This run uses the ASAP7 PDK with modified .lib files. The gates' delay, capacitance and power values were changed, so the results differ from those of the original ASAP7. The other PDK files (.lef, .gds, wire RC) are unchanged.

### src/rtl/pipeline_ctrl.sv
// Pipeline hazard controller: load-use stalls, branch flushes and whole-pipe
// freezes on data-memory stalls, with saturating stall/flush performance counters.
module pipeline_ctrl (
    input  logic        clk_i,
    input  logic        rst_i,
    input  logic [4:0]  id_rs_i,
    input  logic [4:0]  id_rt_i,
    input  logic        ex_memread_i,
    input  logic [4:0]  ex_rt_i,
    input  logic        branch_taken_i,
    input  logic        mem_stall_i,
    input  logic        clr_cnt_i,
    output logic        pc_write_o,
    output logic        if_id_hold_o,
    output logic        if_id_flush_o,
    output logic        id_ex_bubble_o,
    output logic        freeze_o,
    output logic [1:0]  state_o,
    output logic [15:0] stall_cnt_o,
    output logic [15:0] flush_cnt_o
);

    typedef enum logic [1:0] {
        RUN    = 2'b00,
        FREEZE = 2'b01,
        REPLAY = 2'b10
    } state_e;

    state_e      state_q, state_d;
    logic        pend_q, pend_d;
    logic [15:0] stall_cnt_q, stall_cnt_d;
    logic [15:0] flush_cnt_q, flush_cnt_d;
    logic        lu;

    assign lu = ex_memread_i && (ex_rt_i != '0) &&
                ((ex_rt_i == id_rs_i) || (ex_rt_i == id_rt_i));

    always_comb begin
        state_d        = RUN;
        pend_d         = pend_q;
        pc_write_o     = 1'b1;
        if_id_hold_o   = 1'b0;
        if_id_flush_o  = 1'b0;
        id_ex_bubble_o = 1'b0;
        freeze_o       = 1'b0;

        case (state_q)
            RUN: begin
                if (mem_stall_i) begin
                    freeze_o     = 1'b1;
                    if_id_hold_o = 1'b1;
                    pc_write_o   = 1'b0;
                    state_d      = FREEZE;
                end else if (lu) begin
                    // A branch resolved alongside a load-use is re-evaluated next cycle.
                    pc_write_o     = 1'b0;
                    if_id_hold_o   = 1'b1;
                    id_ex_bubble_o = 1'b1;
                end else begin
                    if_id_flush_o = branch_taken_i;
                end
            end
            FREEZE: begin
                freeze_o     = 1'b1;
                if_id_hold_o = 1'b1;
                pc_write_o   = 1'b0;
                pend_d       = pend_q | branch_taken_i;
                if (mem_stall_i) state_d = FREEZE;
                else             state_d = pend_d ? REPLAY : RUN;
            end
            REPLAY: begin
                if (mem_stall_i) begin
                    freeze_o     = 1'b1;
                    if_id_hold_o = 1'b1;
                    pc_write_o   = 1'b0;
                    state_d      = FREEZE;
                end else begin
                    if_id_flush_o = 1'b1;
                    pend_d        = 1'b0;
                end
            end
            default: state_d = RUN;
        endcase

        if (!rst_i) begin
            pc_write_o     = 1'b0;
            if_id_hold_o   = 1'b1;
            if_id_flush_o  = 1'b0;
            id_ex_bubble_o = 1'b0;
            freeze_o       = 1'b0;
        end

        if (clr_cnt_i) begin
            stall_cnt_d = '0;
            flush_cnt_d = '0;
        end else begin
            stall_cnt_d = stall_cnt_q;
            flush_cnt_d = flush_cnt_q;
            if (!pc_write_o && (stall_cnt_q != '1))   stall_cnt_d = stall_cnt_q + 16'd1;
            if (if_id_flush_o && (flush_cnt_q != '1)) flush_cnt_d = flush_cnt_q + 16'd1;
        end
    end

    always_ff @(posedge clk_i or negedge rst_i) begin
        if (!rst_i) begin
            state_q     <= RUN;
            pend_q      <= 1'b0;
            stall_cnt_q <= '0;
            flush_cnt_q <= '0;
        end else begin
            state_q     <= state_d;
            pend_q      <= pend_d;
            stall_cnt_q <= stall_cnt_d;
            flush_cnt_q <= flush_cnt_d;
        end
    end

    assign state_o     = state_q;
    assign stall_cnt_o = stall_cnt_q;
    assign flush_cnt_o = flush_cnt_q;

endmodule

### config.mk
export PLATFORM = asap7
export DESIGN_NAME = pipeline_ctrl
export DESIGN_NICKNAME = d
export VERILOG_FILES = /design/src/rtl/pipeline_ctrl.sv
export SDC_FILE = /design/constraint.sdc
export NUM_CORES = 1
export LEC_CHECK = 0
export ABC_CLOCK_PERIOD_IN_PS = 492
export BC_NLDM_LIB_FILES = /design/modified/asap7sc7p5t_AO_RVT_FF_nldm_211120.lib /design/modified/asap7sc7p5t_INVBUF_RVT_FF_nldm_220122.lib /design/modified/asap7sc7p5t_OA_RVT_FF_nldm_211120.lib /design/modified/asap7sc7p5t_SIMPLE_RVT_FF_nldm_211120.lib /design/modified/asap7sc7p5t_SEQ_RVT_FF_nldm_220123.lib
export BUFFER_PORTS_ARGS = -buffer_cell BUFx2_ASAP7_75t_R
export CORE_ASPECT_RATIO = 1.25
export CORE_MARGIN = 1
export CORE_UTILIZATION = 55
export CORNER = BC
export DETAILED_ROUTE_END_ITERATION = 16
export GPL_ROUTABILITY_DRIVEN = 0
export PLACE_DENSITY = 0.88
export SETUP_SLACK_MARGIN = 20.0
export SYNTH_ARGS = -nofsm -noshare
export SYNTH_HDL_FRONTEND = slang
export SYNTH_SLANG_ARGS = --single-unit
### constraint.sdc
# times in ps, capacitances in fF
create_clock -name clk_i -period 492 [get_ports clk_i]
set_input_delay 73.8 -clock clk_i [delete_from_list [all_inputs] [get_ports clk_i]]
set_output_delay 73.8 -clock clk_i [all_outputs]
set_load 5 [all_outputs]
### asap7_excerpts/config.mk
# From asap7/config.mk (excerpt)
# The design's config.mk overrides what is set with ?=.
export DONT_USE_CELLS          = *x1p*_ASAP7* *xp*_ASAP7*
export DONT_USE_CELLS          += SDF* ICG*
export IO_PLACER_H             ?= M4
export IO_PLACER_V             ?= M5
export MIN_ROUTING_LAYER       ?= M2
export MIN_CLK_ROUTING_LAYER   ?= M4
export MAX_ROUTING_LAYER       ?= M7
### asap7_excerpts/tech.lef
# From asap7/lef/asap7_tech_1x_201209.lef (excerpt)
LAYER M2
  TYPE ROUTING ;
  DIRECTION HORIZONTAL ;
  WIDTH 0.018 ;
  PITCH 0.045 0.036 ;
END M2
LAYER M3
  TYPE ROUTING ;
  DIRECTION VERTICAL ;
  PITCH 0.036 ;
  WIDTH 0.018 ;
END M3
LAYER M4
  TYPE ROUTING ;
  DIRECTION HORIZONTAL ;
  PITCH 0.048 ;
  WIDTH 0.024 ;
END M4
LAYER M5
  TYPE ROUTING ;
  DIRECTION VERTICAL ;
  PITCH 0.048 ;
  WIDTH 0.024 ;
END M5
LAYER M6
  TYPE ROUTING ;
  DIRECTION HORIZONTAL ;
  PITCH 0.064 ;
  WIDTH 0.032 ;
END M6
LAYER M7
  TYPE ROUTING ;
  DIRECTION VERTICAL ;
  PITCH 0.064 ;
  WIDTH 0.032 ;
  TYPE ROUTING ;
  DIRECTION VERTICAL ;
END M7
# From asap7/lef/asap7sc7p5t_28_R_1x_220121a.lef (excerpt)
SITE asap7sc7p5t
  CLASS CORE ;
  SIZE 0.054 BY 0.270 ;
END asap7sc7p5t
### asap7_excerpts/setRC.tcl
# From asap7/setRC.tcl (excerpt)
# Resistance in kohm and capacitance in fF, per um of wire. Final timing uses extracted values instead.
set_layer_rc -layer M2 -resistance 4.62311E-02 -capacitance 1.84542E-01
set_layer_rc -layer M3 -resistance 3.63251E-02 -capacitance 1.53955E-01
set_layer_rc -layer M4 -resistance 2.03083E-02 -capacitance 1.89434E-01
set_layer_rc -layer M5 -resistance 1.93005E-02 -capacitance 1.71593E-01
set_layer_rc -layer M6 -resistance 1.18619E-02 -capacitance 1.76146E-01
set_layer_rc -layer M7 -resistance 1.25311E-02 -capacitance 1.47030E-01
set_wire_rc -signal -resistance 3.23151E-02 -capacitance 1.73323E-01
set_wire_rc -clock -resistance 5.13971E-02 -capacitance 1.44549E-01
### asap7_excerpts/modified/cells.lib
/* Modified .lib (not the original ASAP7 values) */
/* An excerpt, not the whole library; the values are the modified ones that the flow read. Cells:
   for some kinds of gate, the type with the most total area after synthesis (run 1). Some cells of
   the worst setup path after synthesis (run 1) are included. Some of that path's arcs have their
   delay table, with only the index points near the path's slews and loads. Where several tables fit
   an arc's edges, the slowest sets its delay; tables that set no delay on this path are left out.
   Further tables are examples, with their first few index points only. All files have the units and
   conditions of the first. Everything else is left out. */
/* /design/modified/asap7sc7p5t_AO_RVT_FF_nldm_211120.lib (modified) */
library (asap7sc7p5t_AO_RVT_FF_nldm_211120) {
  delay_model : table_lookup;
  capacitive_load_unit (1,ff);
  leakage_power_unit : "1pW";
  time_unit : "1ps";
  voltage_unit : "1V";
  input_threshold_pct_fall : 50;
  input_threshold_pct_rise : 50;
  nom_voltage : 0.77;
  output_threshold_pct_fall : 50;
  output_threshold_pct_rise : 50;
  slew_lower_threshold_pct_fall : 10;
  slew_lower_threshold_pct_rise : 10;
  slew_upper_threshold_pct_fall : 90;
  slew_upper_threshold_pct_rise : 90;
  lu_table_template (delay_template_7x7_x1) {
    variable_1 : input_net_transition;
    variable_2 : total_output_net_capacitance;
  }
  cell (AOI21x1_ASAP7_75t_R) {
    area : 0.11664;
    leakage_power () {
      value : 114.725;
    }
    pin (Y) {
      direction : output;
      function : "(!A1 * !B) + (!A2 * !B)";
      max_capacitance : 23.04;
      timing () {
        related_pin : "A1";
        timing_sense : negative_unate;
        timing_type : combinational;
        cell_rise (delay_template_7x7_x1) {
          index_1 ("5, 10, 20");
          index_2 ("5.76, 11.52");
          values ( \
            "28.0163, 48.35", \
            "29.6458, 50.0588", \
            "32.866, 53.3759" \
          );
        }
      }
    }
    pin (A1) {
      direction : input;
      capacitance : 1.1902;
    }
    pin (A2) {
      direction : input;
      capacitance : 1.04618;
    }
    pin (B) {
      direction : input;
      capacitance : 1.19196;
    }
  }
}
/* /design/modified/asap7sc7p5t_INVBUF_RVT_FF_nldm_220122.lib (modified) */
library (asap7sc7p5t_INVBUF_RVT_FF_nldm_211120) {
  lu_table_template (delay_template_7x7_x1) {
    variable_1 : input_net_transition;
    variable_2 : total_output_net_capacitance;
  }
  power_lut_template (power_template_7x7_x1) {
    variable_1 : input_transition_time;
    variable_2 : total_output_net_capacitance;
  }
  cell (BUFx2_ASAP7_75t_R) {
    area : 0.0729;
    leakage_power () {
      value : 89.588;
    }
    pin (Y) {
      direction : output;
      function : "A";
      max_capacitance : 92.16;
    }
    pin (A) {
      direction : input;
      capacitance : 0.577042;
    }
  }
  cell (BUFx6f_ASAP7_75t_R) {
    area : 0.1458;
    pin (Y) {
      direction : output;
      function : "A";
      max_capacitance : 184.32;
      timing () {
        related_pin : "A";
        timing_sense : positive_unate;
        timing_type : combinational;
        cell_rise (delay_template_7x7_x1) {
          index_1 ("40, 80, 160");
          index_2 ("5.76, 11.52");
          values ( \
            "29.5505, 33.8675", \
            "36.1869, 40.648", \
            "44.3961, 49.1076" \
          );
        }
      }
    }
    pin (A) {
      direction : input;
      capacitance : 1.33316;
    }
  }
  cell (INVx1_ASAP7_75t_R) {
    area : 0.04374;
    leakage_power () {
      value : 40.7702;
    }
    pin (Y) {
      direction : output;
      function : "!A";
      max_capacitance : 46.08;
      timing () {
        related_pin : "A";
        timing_sense : negative_unate;
        timing_type : combinational;
        cell_rise (delay_template_7x7_x1) {
          index_1 ("10, 20, 40, 80");
          index_2 ("1.44, 2.88, 5.76");
          values ( \
            "11.6673, 16.7423, 26.8498", \
            "15.3676, 21.3788, 31.4916", \
            "20.4636, 28.5161, 40.7094", \
            "27.651, 38.3851, 54.8004" \
          );
        }
      }
      internal_power () {
        related_pin : "A";
        rise_power (power_template_7x7_x1) {
          index_1 ("5, 10");
          index_2 ("0.72, 1.44, 2.88");
          values ( \
            "0.149869, 0.154352, 0.158029", \
            "0.144299, 0.146996, 0.149726" \
          );
        }
      }
    }
    pin (A) {
      direction : input;
      capacitance : 0.690553;
    }
  }
}
/* /design/modified/asap7sc7p5t_OA_RVT_FF_nldm_211120.lib (modified) */
library (asap7sc7p5t_OA_RVT_FF_nldm_211120) {
  lu_table_template (delay_template_7x7_x1) {
    variable_1 : input_net_transition;
    variable_2 : total_output_net_capacitance;
  }
  cell (OA211x2_ASAP7_75t_R) {
    area : 0.11664;
    leakage_power () {
      value : 80.2051;
    }
    pin (Y) {
      direction : output;
      function : "(A1 * B * C) + (A2 * B * C)";
      max_capacitance : 92.16;
      timing () {
        related_pin : "A1";
        timing_sense : positive_unate;
        timing_type : combinational;
        cell_rise (delay_template_7x7_x1) {
          index_1 ("5, 10, 20");
          index_2 ("1.44, 2.88, 5.76");
          values ( \
            "18.7782, 21.5762, 26.1974", \
            "20.1553, 22.8605, 27.5039", \
            "22.8067, 25.5775, 30.2035" \
          );
        }
      }
    }
    pin (A1) {
      direction : input;
      capacitance : 0.681869;
    }
    pin (A2) {
      direction : input;
      capacitance : 0.718728;
    }
    pin (B) {
      direction : input;
      capacitance : 0.550641;
    }
    pin (C) {
      direction : input;
      capacitance : 0.563549;
    }
  }
}
/* /design/modified/asap7sc7p5t_SIMPLE_RVT_FF_nldm_211120.lib (modified) */
library (asap7sc7p5t_SIMPLE_RVT_FF_nldm_250407) {
  lu_table_template (delay_template_7x7) {
    variable_1 : input_net_transition;
    variable_2 : total_output_net_capacitance;
  }
  power_lut_template (power_template_7x7) {
    variable_1 : input_transition_time;
    variable_2 : total_output_net_capacitance;
  }
  cell (AND2x2_ASAP7_75t_R) {
    area : 0.08748;
    cell_leakage_power : 120.634;
    leakage_power () {
      value : 120.634;
    }
    pin (Y) {
      direction : output;
      function : "(A * B)";
      max_capacitance : 92.16;
      timing () {
        related_pin : "A";
        timing_sense : positive_unate;
        timing_type : combinational;
        cell_rise (delay_template_7x7) {
          index_1 ("5, 10");
          index_2 ("1.44, 2.88");
          values ( \
            "19.2043, 22.4927", \
            "20.4862, 23.7714" \
          );
        }
      }
    }
    pin (A) {
      direction : input;
      capacitance : 0.559872;
    }
    pin (B) {
      direction : input;
      capacitance : 0.571241;
    }
  }
  cell (NAND2x1_ASAP7_75t_R) {
    area : 0.08748;
    cell_leakage_power : 88.3576;
    leakage_power () {
      value : 88.3576;
    }
    pin (Y) {
      direction : output;
      function : "(!A) + (!B)";
      max_capacitance : 46.08;
      timing () {
        related_pin : "A";
        timing_sense : negative_unate;
        timing_type : combinational;
        cell_rise (delay_template_7x7) {
          index_1 ("5, 10, 20");
          index_2 ("0.72, 1.44");
          values ( \
            "10.0039, 12.5868", \
            "12.1182, 14.7166", \
            "15.8596, 18.9513" \
          );
        }
      }
    }
    pin (A) {
      direction : input;
      capacitance : 1.33794;
    }
    pin (B) {
      direction : input;
      capacitance : 1.33988;
    }
  }
  cell (NOR2x2_ASAP7_75t_R) {
    area : 0.1458;
    pin (Y) {
      direction : output;
      function : "(!A * !B)";
      max_capacitance : 92.16;
      timing () {
        related_pin : "A";
        timing_sense : negative_unate;
        timing_type : combinational;
        cell_fall (delay_template_7x7) {
          index_1 ("10, 20, 40");
          index_2 ("5.76, 11.52");
          values ( \
            "14.7094, 21.9929", \
            "18.0701, 25.4077", \
            "23.3551, 32.0899" \
          );
        }
      }
    }
    pin (A) {
      direction : input;
      capacitance : 1.98181;
    }
    pin (B) {
      direction : input;
      capacitance : 2.09299;
    }
  }
  cell (NOR3x1_ASAP7_75t_R) {
    area : 0.16038;
    cell_leakage_power : 64.0024;
    leakage_power () {
      value : 64.0024;
    }
    pin (Y) {
      direction : output;
      function : "(!A * !B * !C)";
      max_capacitance : 46.08;
    }
    pin (A) {
      direction : input;
      capacitance : 1.34912;
    }
    pin (B) {
      direction : input;
      capacitance : 1.3127;
    }
    pin (C) {
      direction : input;
      capacitance : 1.27577;
    }
  }
  cell (OR4x1_ASAP7_75t_R) {
    area : 0.10206;
    cell_leakage_power : 54.6321;
    leakage_power () {
      value : 54.6321;
    }
    pin (Y) {
      direction : output;
      function : "(A) + (B) + (C) + (D)";
      max_capacitance : 46.08;
    }
    pin (A) {
      direction : input;
      capacitance : 0.591237;
    }
    pin (B) {
      direction : input;
      capacitance : 0.552281;
    }
    pin (C) {
      direction : input;
      capacitance : 0.551101;
    }
    pin (D) {
      direction : input;
      capacitance : 0.567399;
    }
  }
  cell (OR5x1_ASAP7_75t_R) {
    area : 0.11664;
    pin (Y) {
      direction : output;
      function : "(A) + (B) + (C) + (D) + (E)";
      max_capacitance : 46.08;
      timing () {
        related_pin : "E";
        timing_sense : positive_unate;
        timing_type : combinational;
        cell_fall (delay_template_7x7) {
          index_1 ("5, 10");
          index_2 ("1.44, 2.88");
          values ( \
            "33.2961, 38.2416", \
            "34.0907, 39.0467" \
          );
        }
      }
    }
    pin (A) {
      direction : input;
      capacitance : 0.510606;
    }
    pin (B) {
      direction : input;
      capacitance : 0.47023;
    }
    pin (C) {
      direction : input;
      capacitance : 0.468427;
    }
    pin (D) {
      direction : input;
      capacitance : 0.468792;
    }
    pin (E) {
      direction : input;
      capacitance : 0.505484;
    }
  }
  cell (TIEHIx1_ASAP7_75t_R) {
    area : 0.04374;
    cell_leakage_power : 0.752416;
    leakage_power () {
      value : 0.752416;
    }
    pin (H) {
      direction : output;
      function : "1";
    }
  }
  cell (XOR2x2_ASAP7_75t_R) {
    area : 0.16038;
    cell_leakage_power : 115.136;
    leakage_power () {
      value : 115.136;
    }
    pin (Y) {
      direction : output;
      function : "(A * !B) + (!A * B)";
      max_capacitance : 92.16;
      timing () {
        related_pin : "B";
        timing_sense : negative_unate;
        timing_type : combinational;
        when : "A";
        cell_fall (delay_template_7x7) {
          index_1 ("5, 10, 20");
          index_2 ("1.44, 2.88");
          values ( \
            "22.0147, 24.4707", \
            "23.0687, 25.5263", \
            "24.7984, 27.2626" \
          );
        }
      }
      internal_power () {
        related_pin : "B";
        rise_power (power_template_7x7) {
          index_1 ("5, 10, 20");
          index_2 ("1.44, 2.88");
          values ( \
            "1.47022, 1.48558", \
            "1.4563, 1.47476", \
            "1.44842, 1.46573" \
          );
        }
      }
    }
    pin (A) {
      direction : input;
      capacitance : 1.03566;
    }
    pin (B) {
      direction : input;
      capacitance : 1.12501;
    }
  }
}
/* /design/modified/asap7sc7p5t_SEQ_RVT_FF_nldm_220123.lib (modified) */
library (asap7sc7p5t_SEQ_RVT_FF_nldm_220123) {
  lu_table_template (delay_template_7x7) {
    variable_1 : input_net_transition;
    variable_2 : total_output_net_capacitance;
  }
  power_lut_template (passive_power_template_7x1) {
    variable_1 : input_transition_time;
  }
  cell (DFFASRHQNx1_ASAP7_75t_R) {
    area : 0.37908;
    leakage_power () {
      value : 236.432;
    }
    pin (QN) {
      direction : output;
      function : "IQN";
      max_capacitance : 46.08;
      timing () {
        related_pin : "CLK";
        timing_sense : non_unate;
        timing_type : rising_edge;
        cell_rise (delay_template_7x7) {
          index_1 ("5, 10, 20");
          index_2 ("0.72, 1.44, 2.88");
          values ( \
            "47.2882, 51.809, 59.2709", \
            "49.2275, 53.7613, 61.2268", \
            "52.6935, 57.2278, 64.6926" \
          );
        }
      }
    }
    pin (CLK) {
      direction : input;
      capacitance : 0.618877;
      internal_power () {
        when : "(!D * !RESETN * !SETN * !QN)";
        rise_power (passive_power_template_7x1) {
          index_1 ("5, 10, 20");
          values ( \
            "0.36126, 0.356033, 0.35097" \
          );
        }
      }
    }
    pin (D) {
      direction : input;
      capacitance : 0.766818;
    }
    pin (RESETN) {
      direction : input;
      capacitance : 0.987578;
    }
    pin (SETN) {
      direction : input;
      capacitance : 1.43229;
    }
    ff (IQN,IQNN) {
      clear : "!SETN";
      clocked_on : "CLK";
      next_state : "!D";
      preset : "!RESETN";
    }
  }
}
The following results are with the modified .lib, not the original.
# [After elaboration in Yosys (flattened, before gate mapping)]
# Index checks and enable logic that the tools add are counted.
[totals] register_bits=35 elab_cells=56
[op_classes] addsub=2 n_eq_ne=7 n_mux=29 n_bitwise=1 n_reduce_logical=13
[op_table] operator="$mux 16" count=4
[op_table] operator="$add 16x1->16 const B" count=2
[op_table] operator="$ne 16x16->1 const B" count=2
[op_table] operator="$mux 1" count=17
[op_table] operator="$eq 5x5->1" count=2
[op_table] operator="$pmux 1 s2" count=3
[op_table] operator="$pmux 1 s3" count=2
[op_table] operator="$reduce_bool 2->1" count=3
[op_table] operator="$reduce_bool 5->1" count=1
[op_table] operator="$logic_and 1x1->1" count=4
[op_table] operator="$mux 2" count=2
[op_table] operator="$pmux 2 s2" count=1
[op_table] operator="$eq 2x1->1 const B" count=1
[op_table] operator="$eq 2x2->1 const B" count=1
[op_table] operator="$logic_not 2->1" count=1
[op_table] operator="$ne 2x2->1 const B" count=1
[op_table] operator="$reduce_and 2->1" count=1
[op_table] operator="$reduce_or 2->1" count=1
[op_table] operator="$logic_not 1->1" count=1
[op_table] operator="$logic_or 1x1->1" count=1
[op_table] operator="$or 1x1->1" count=1

# [Depth between registers and ports, before layout]
# Gate-level depths: netlist (run 1).
[logic_depth] depth_word=11 mapped_depth=7 mapped_depth_nobuf=6

# [Least setup slack after synthesis (run 1)]
# Ideal clock, no wire load.
[synth_timing] kind="input -> output" startpoint="in id_rs_i[0]" endpoint="out if_id_hold_o" arrival_ps=249.6 slack_ps=168.6 path_stages=6 path_buffers=1 path_cell_list="XOR2x2 -> OR5x1 -> AOI21x1 -> BUFx6f -> NOR2x2 -> INVx1"
[synth_between] elab_chain_cells=7
[synth_rtl] item="start: declaration" line_no="6" text="input logic [4:0] id_rs_i,"
[synth_rtl] item="$eq 5x5->1" line_no="36" text="((ex_rt_i == id_rs_i) || (ex_rt_i == id_rt_i));"
[synth_rtl] item="$logic_or 1x1->1" line_no="36"
[synth_rtl] item="$logic_and 1x1->1" line_no="35" text="assign lu = ex_memread_i && (ex_rt_i != '0) &&"
[synth_rtl] item="$mux 1" line_no="54" text="end else if (lu) begin"
[synth_rtl] item="$mux 1" line_no="49" text="if (mem_stall_i) begin"
[synth_rtl] item="$pmux 1 s3" line_no="47" text="case (state_q)"
[synth_rtl] item="$mux 1" line_no="85" text="if (!rst_i) begin"
[synth_rtl] item="end: declaration" line_no="14" text="output logic if_id_hold_o,"
# No other way between the ends.

# [Final worst setup path (run 1)]
[layout_timing] startpoint="reg state_q[1] (netlist: state_o[1])" endpoint="out if_id_hold_o"
[layout_between] elab_chain_cells=3
[layout_rtl] item="start: declaration" line_no="29" text="state_e state_q, state_d;"
[layout_rtl] item="start signal: assignment" line_no="111" text="state_q <= state_d;"
[layout_rtl] item="$eq 2x2->1 (tied with other cells)" line_no="47"
[layout_rtl] item="$pmux 1 s3 (*)" line_no="47"
[layout_rtl] item="$mux 1 (*)" line_no="85"
# Mark *: on every way between the ends. The rest lies on a longest branch, timed or not.

# [Use of the excerpt's cells after synthesis (run 1)]
[synth_cells_by_type] cell="DFFASRHQNx1" count=35 total_area_um2=13.268
[synth_cells_by_type] cell="INVx1" count=41 total_area_um2=1.793
[synth_cells_by_type] cell="XOR2x2" count=10 total_area_um2=1.604
[synth_cells_by_type] cell="AND2x2" count=15 total_area_um2=1.312
[synth_cells_by_type] cell="OA211x2" count=10 total_area_um2=1.166
[synth_cells_by_type] cell="OR4x1" count=10 total_area_um2=1.021
[synth_cells_by_type] cell="NOR3x1" count=6 total_area_um2=0.962
[synth_cells_by_type] cell="OR5x1" count=7 total_area_um2=0.816
[synth_cells_by_type] cell="NAND2x1" count=7 total_area_um2=0.612
[synth_cells_by_type] cell="AOI21x1" count=5 total_area_um2=0.583
[synth_cells_by_type] cell="BUFx2" count=4 total_area_um2=0.292
[synth_cells_by_type] cell="BUFx6f" count=1 total_area_um2=0.146
[synth_cells_by_type] cell="NOR2x2" count=1 total_area_um2=0.146
[synth_cells_by_type] cell="TIEHIx1" count=1 total_area_um2=0.044
[synth_cells_by_type] cell="types not in the excerpt (16)" count=75 total_area_um2=8.063
[synth_cells_by_type] cell="total" count=228 total_area_um2=31.828

# [Worst setup path after synthesis (run 1), arc by arc]
# Ideal clock, no wire load.
[synth_launch] kind="input -> output" input_arrival_ps=73.8
[synth_path_arcs] cell="XOR2x2" pins="B -> Y" edge_in_out="rise -> fall" input_transition_ps=0.0 load_cap_fF=0.51 cell_delay_ps=19.4 t_out_ps=93.2
[synth_path_arcs] cell="OR5x1" pins="E -> Y" edge_in_out="fall -> fall" input_transition_ps=7.1 load_cap_fF=1.78 cell_delay_ps=34.8 t_out_ps=128.0
[synth_path_arcs] cell="AOI21x1" pins="A1 -> Y" edge_in_out="fall -> rise" input_transition_ps=16.3 load_cap_fF=6.19 cell_delay_ps=33.2 t_out_ps=161.2
[synth_path_arcs] cell="BUFx6f" pins="A -> Y" edge_in_out="rise -> rise" input_transition_ps=58.3 load_cap_fF=7.19 cell_delay_ps=33.7 t_out_ps=194.9
[synth_path_arcs] cell="NOR2x2" pins="A -> Y" edge_in_out="rise -> fall" input_transition_ps=17.3 load_cap_fF=7.70 cell_delay_ps=19.6 t_out_ps=214.5
[synth_path_arcs] cell="INVx1" pins="A -> Y" edge_in_out="fall -> rise" input_transition_ps=34.5 load_cap_fF=5.00 cell_delay_ps=35.1 t_out_ps=249.6
[synth_capture] arrival_ps=249.6 t_required_ps=418.2 slack_ps=168.6

The following results are with the modified .lib, not the original.
==> impl_metrics.ini, run 1 <==
[yosys]
synth_commonest_cells = 41 x INVx1, 35 x DFFASRHQNx1, 15 x AND2x2
ys_seq_area_frac = 0.417
async_flop_share = 1.00
yosysTopAreaCellShare = 0.417
yosys-top-cells-area = DFFASRHQNx1 42%, INVx1 5.6%, XOR2x2 5.0%, XNOR2x2 4.5%, AND2x2 4.1%
avgSynthCellArea_um2 = 0.140
yosys.area.top_type = DFFASRHQNx1
synth_seq_cells = 35
yosysMostFrequentCell = INVx1
syn_area_um2 = 31.8
yosys_warnings = 1
syn_inst = 228
yosysUniqueCellTypes = 30
synth_ff_type = DFFASRHQNx1

[power]
leakage_nw = 20.7
peakVddDrop_v = 0.00119
p_total_uw = 181
switching_share = 0.381
p_per_area_nw_per_um2 = 4570
seq_power_share = 0.402
power_frac_clock = 0.342
combPwrFrac = 0.256
p_sw_uw = 69.0
internal-power_uw = 112

[floorplan]
initial_utilization = 0.563
die_w_um = 8.80
core_um2 = 56.5
fp.dieH_um = 10.5
io_pins = 60
placementRows = 31
dieArea_um2 = 92.5

[setup_path]
cpMaxStageDelayCell = DFFASRHQNx1
crit_fanout = 16
slowest_delay_ps = 90
crit_arrival_ps = 319
cp.required_ps = 418
crit_type = reg -> out
crit_chain = NAND3x1 -> AOI21x1 -> NOR2x2 -> INVx1 -> BUFx2
r2r_slack_ps = 181
crit_path_end_kind = primary output
start_kind = register

[clock_tree]
cts_resized = 0
cts.sinks = 35
path_clk_slew_ps = 39
postCtsSetupBuffers = 0
ctsHoldBuffers = 0
cts_tree = done
cts-root-buf = BUFx2
cts_buffers = 5
clk_path_buf_depth = 2
worstSkewPairLatency_ps = 58
h-tree-depth = 2

[sta]
setup_viol = 0
drv_slew = 0
rsz0062_at_grt = no
fin_crit_sh = 0.798
max_slew.worst_pin.slew_ps = 153
fin_setup_tns_ps = 0
fin_crit_ps = 393
fmax_ghz = 2.55
whs_ps = 8.82
slew_headroom = 0.521
finClkSkew_ps = 5.30
hold_viol = 0

[cells_and_area]
drive_gt1_frac = 0.406
fillCellCount = 330
final_cell_count_no_fill = 385
diodes = 0
area_delta_synth_final_pct = 24.3
layout.nets = 344

[route]
route.m3.wl_um = 312
drc = 0
drt_iter0_drc = 71
detail_route.wl_per_cell_um = 1.57
wl_m4_um = 77
vias = 2368
ant_nets = 0
via_per_inst = 6.15
routed_wl_um = 606
drt_pass1_iterations = 3
wirelength_m2_um = 199

[placement]
dp_cells = 378
post-dp-hpwl_um = 486
io_buffers = 59

[status]
status = completed

[global_route]
grt_overflow = 0
grt_pass1_vias = 2319
grt_max_degree = 32
grt_pass1_wl_um = 1000
grt_usage = 0.0838

[min_path]
min_path_type = in -> async

[flow_run]
maxCapViolations = 0
## stage by stage
stage                      util  cell area (um^2)  worst slack (ps)
final                     0.700              39.6              99.5
after global routing      0.700              39.6              86.2
after CTS                 0.700              39.6               100
after detailed placement  0.690              39.0               126
after global placement    0.690              39.0               128
after floorplan               -              33.3               169
## state kept, by name (all words and copies together), names as in the netlist
signal / cells
state_o: 2
flush_cnt_o: 16
stall_cnt_o: 16
pend_q: 1
## kinds of logic (layout without fill, tap and decap cells)
family / after synthesis / count (layout) / synth area share
XOR/XNOR: 21 / 21 / 0.107
other: 1 / 35 / 0.00137
buffers and inverters: 47 / 108 / 0.0728
AO/OA/AOI/OAI: 36 / 36 / 0.124
flip-flops: 35 / 35 / 0.417
AND/OR/NAND/NOR: 88 / 88 / 0.278
## metal layers
metal | vias up | part of all wire | track usage
M1 | 917 | - | -
M2 | 1293 | 0.33 | 0.156
M4 | 21 | 0.13 | 0.0466
M5 | 0 | 0.026 | 0.0232
M3 | 137 | 0.51 | 0.182
M6 | 0 | 0 | 0
M7 | - | 0 | 0
## cell type report
class,instances,area [um^2],area share
repair buffers,60,4.39,0.111
multi-input cells,145,16.2,0.409
clock buffers,6,0.510,0.0129
inverters,41,1.79,0.0453
tie cells,35,1.53,0.0387
flip-flops and latches,35,13.3,0.335
clock inverters,1,0.0729,0.00184
well taps,62,1.81,0.0457
## critical path: cells and delay by family, from the launching register on
family / cells / cell delay, ps
AO/OA/AOI/OAI: 1 / 70
buffers and inverters: 2 / 45
flip-flops: 1 / 90
AND/OR/NAND/NOR: 2 / 51
## power by group through the flow
| stage | Clock [mW] | Combinational [mW] | Sequential, mW |
|---|---|---|---|
| floorplan | 0 | 0.0357 | 0.0740 |
| global placement | 0 | 0.0459 | 0.0749 |
| detailed placement | 0 | 0.0463 | 0.0750 |
| CTS | 0.0622 | 0.0464 | 0.0728 |
| global route | 0.0654 | 0.0483 | 0.0731 |
| finish | 0.0618 | 0.0464 | 0.0728 |
## cell usage in the layout (no fill, tap or decap), drive strengths merged, types with 5 or more instances in the layout
cell	instances
AOI21	5
OR5	7
XNOR2	11
NOR3	6
OA211	10
NOR2	8
TIEHI	35
OR4	13
DFFASRHQN	35
AND3	10
OAI21	5
OA21	9
INV	42
NAND2	7
BUF	66
XOR2	10
AND2	15
OR2	7
AO21	6
OR3	10
## path summary, 6_finish.rpt
kind                                 start               to  cells past startpoint
min in group clk_i          branch_taken_i       state_o[1]                      2
max in group asynchronous            rst_i   flush_cnt_o[0]                      2
min reg2reg                stall_cnt_o[15]  stall_cnt_o[15]                      1
max                             state_o[1]     if_id_hold_o                      5
max reg2reg                     state_o[1]   stall_cnt_o[0]                      5
min                                  rst_i       state_o[1]                      1
Power figures use the tool's default switching activity.
==> run 2: changes to the inputs <==
- ABC_CLOCK_PERIOD_IN_PS: 492 -> 335
- CORE_UTILIZATION: 55 -> 49
- PLACE_DENSITY: 0.88 -> 0.84
- clock period: 492 -> 335 ps (I/O delays scaled with it)
The following results are with the modified .lib, not the original.
==> run 2 against run 1 <==
  * Die area increased by 9.6%
  * Critical path depth unchanged
  * Global-route usage decreased by 0.54 points
  * Hold slack got worse by 1.6 ps
  * Wire length increased by 1.3%
  * Clock skew increased by 0.088 ps
  * Count of clock-buffer cells in the layout increased by 1
  * Critical path type unchanged
  * Critical endpoint is now if_id_flush_o
==> impl_metrics.ini, run 2 (same netlist as run 1, synthesis figures left out) <==
[sta]
fin_crit_sh = 0.907
drv_slew = 0
hold_viol = 0
fmax_ghz = 3.29
rsz0062_at_grt = yes
slew_headroom = 0.509
setup_viol = 0
fin_crit_ps = 304
max_slew.worst_pin.slew_ps = 157
finClkSkew_ps = 5.39
fin_setup_tns_ps = 0

[cells_and_area]
multi_input_area_um2 = 16.3
layout.nets = 351
diodes = 0
drive_gt1_frac = 0.426
fin_util = 0.632
area_delta_synth_final_pct = 27.0
seqCellArea_um2 = 13.3
final_cell_mix = 65 x BUFx2, 41 x INVx1, 35 x DFFASRHQNx1, 35 x TIEHIx1, 15 x AND2x2
final_common_cell = BUFx2
fillCellCount = 373

[power]
seq_power_share = 0.391
peakVddDrop_v = 0.00181
p_sw_uw = 101
switching_share = 0.373
leakage_nw = 21.6
internal-power_uw = 170
p_total_uw = 271
p_per_area_nw_per_um2 = 6700
combPwrFrac = 0.267
power_frac_clock = 0.342

[route]
drt_pass1_iterations = 2
routed_wl_um = 614
drt_iter0_drc = 56
route.m3.wl_um = 315
vias = 2384
wirelength_m2_um = 206
via_per_inst = 6.01
detail_route.wl_per_cell_um = 1.55
drc = 0
wl_m4_um = 74
ant_nets = 0

[min_path]
min_path_type = in -> reg
worstHoldStart = branch_taken_i
worst_hold_path.num_cells = 2
min_to = state_o[1]

[placement]
post-dp-hpwl_um = 494
io_buffers = 59

[global_route]
grt_pass1_wl_um = 1060
grt_max_degree = 33
grt_overflow = 0
grt_usage = 0.0783
grt_pass1_vias = 2374

[floorplan]
die_w_um = 9.21
core_um2 = 64.0
io_pins = 60
dieArea_um2 = 101
initial_utilization = 0.497
fp.dieH_um = 11.0
placementRows = 33

[setup_path]
crit_chain = BUFx3 -> NAND2x1 -> AND2x2 -> AND2x2 -> BUFx2
critical_path.most_common_cell = AND2x2
start_kind = register
slowest_delay_ps = 63
crit_type = reg -> out
cp.required_ps = 285
crit_arrival_ps = 254
timing.rr.end = stall_cnt_o[9]
cpMaxStageDelayCell = DFFASRHQNx1
r2r_start = stall_cnt_o[3]
reg2regPathDepth = 6
crit_fanout = 5
r2r_slack_ps = 34
crit_path_end_kind = primary output

[clock_tree]
cts_buffers = 5
cts.sinks = 35
worstSkewPairLatency_ps = 58
cts_tree = done
h-tree-depth = 2
path_clk_slew_ps = 38
cts-root-buf = BUFx2
clk_path_buf_depth = 2

[status]
status = completed

[flow_run]
maxCapViolations = 0
==> run 2: area by class of cell <==
type / instances / area share
clock buffer: 7 / 0.0141
clock inverter: 1 / 0.00180
multi-input combinational: 145 / 0.403
inverter: 41 / 0.0444
tap: 66 / 0.0476
timing repair buffer: 67 / 0.123
sequential: 35 / 0.328
tie: 35 / 0.0379
==> run 2: how the worst max path moves through the flow <==
stage,start,endpoint,slack [ps],depth (start not counted)
finish,state_o[1],if_id_flush_o,31,5
global route,state_o[1],if_id_hold_o,19,6
CTS,state_o[0],if_id_hold_o,27,6
detailed placement,ex_rt_i[2],stall_cnt_o[11],24,8
global placement,ex_rt_i[2],stall_cnt_o[11],27,8
floorplan,state_o[1],if_id_hold_o,55,6
==> run 2: metal layers <==
| layer | track usage | up-vias | part of all wire |
|---|---|---|---|
| M4 | 0.0402 | 25 | 0.12 |
| M7 | 0 | - | 0 |
| M2 | 0.155 | 1277 | 0.34 |
| M3 | 0.168 | 150 | 0.51 |
| M1 | - | 932 | - |
| M6 | 0 | 0 | 0 |
| M5 | 0.0183 | 0 | 0.028 |
==> run 2: critical path: cells and delay by family (launching register included) <==
kind	cells	cell delay, ps
AND/OR/NAND/NOR	3	72
flip-flops	1	63
buffers and inverters	2	59
==> run 2: what timing repair did <==
| action | CTS | global route |
|---|---|---|
| endpoints found under the hold margin | 3 | 3 |
| endpoints found under the setup margin | 4 | 3 |
| pin swaps | 0 | 1 |
| hold buffers | 1 | 1 |
| gates resized for setup | 1 | 2 |
| setup buffers | 4 | 0 |
==> run 2: stage by stage <==
stage | hold slack (ps) | std cells | cell area [um^2] | setup slack [ps]
after floorplan | 28.6 | 262 | 33.3 | 55.5
after global placement | 54.4 | 383 | 39.2 | 27.2
after detailed placement | 53.9 | 383 | 39.2 | 24.3
after CTS | 2.52 | 396 | 40.3 | 26.9
after global routing | 2.50 | 397 | 40.4 | 19.2
final | 7.25 | 397 | 40.4 | 31.2
==> run 2: power groups by stage <==
| stage | logic [mW] | clock network (mW) | registers, mW |
|---|---|---|---|
| floorplan | 0.0524 | 0 | 0.109 |
| global placement | 0.0679 | 0 | 0.110 |
| detailed placement | 0.0684 | 0 | 0.110 |
| CTS | 0.0720 | 0.0925 | 0.106 |
| global route | 0.0758 | 0.0983 | 0.106 |
| finish | 0.0724 | 0.0926 | 0.106 |
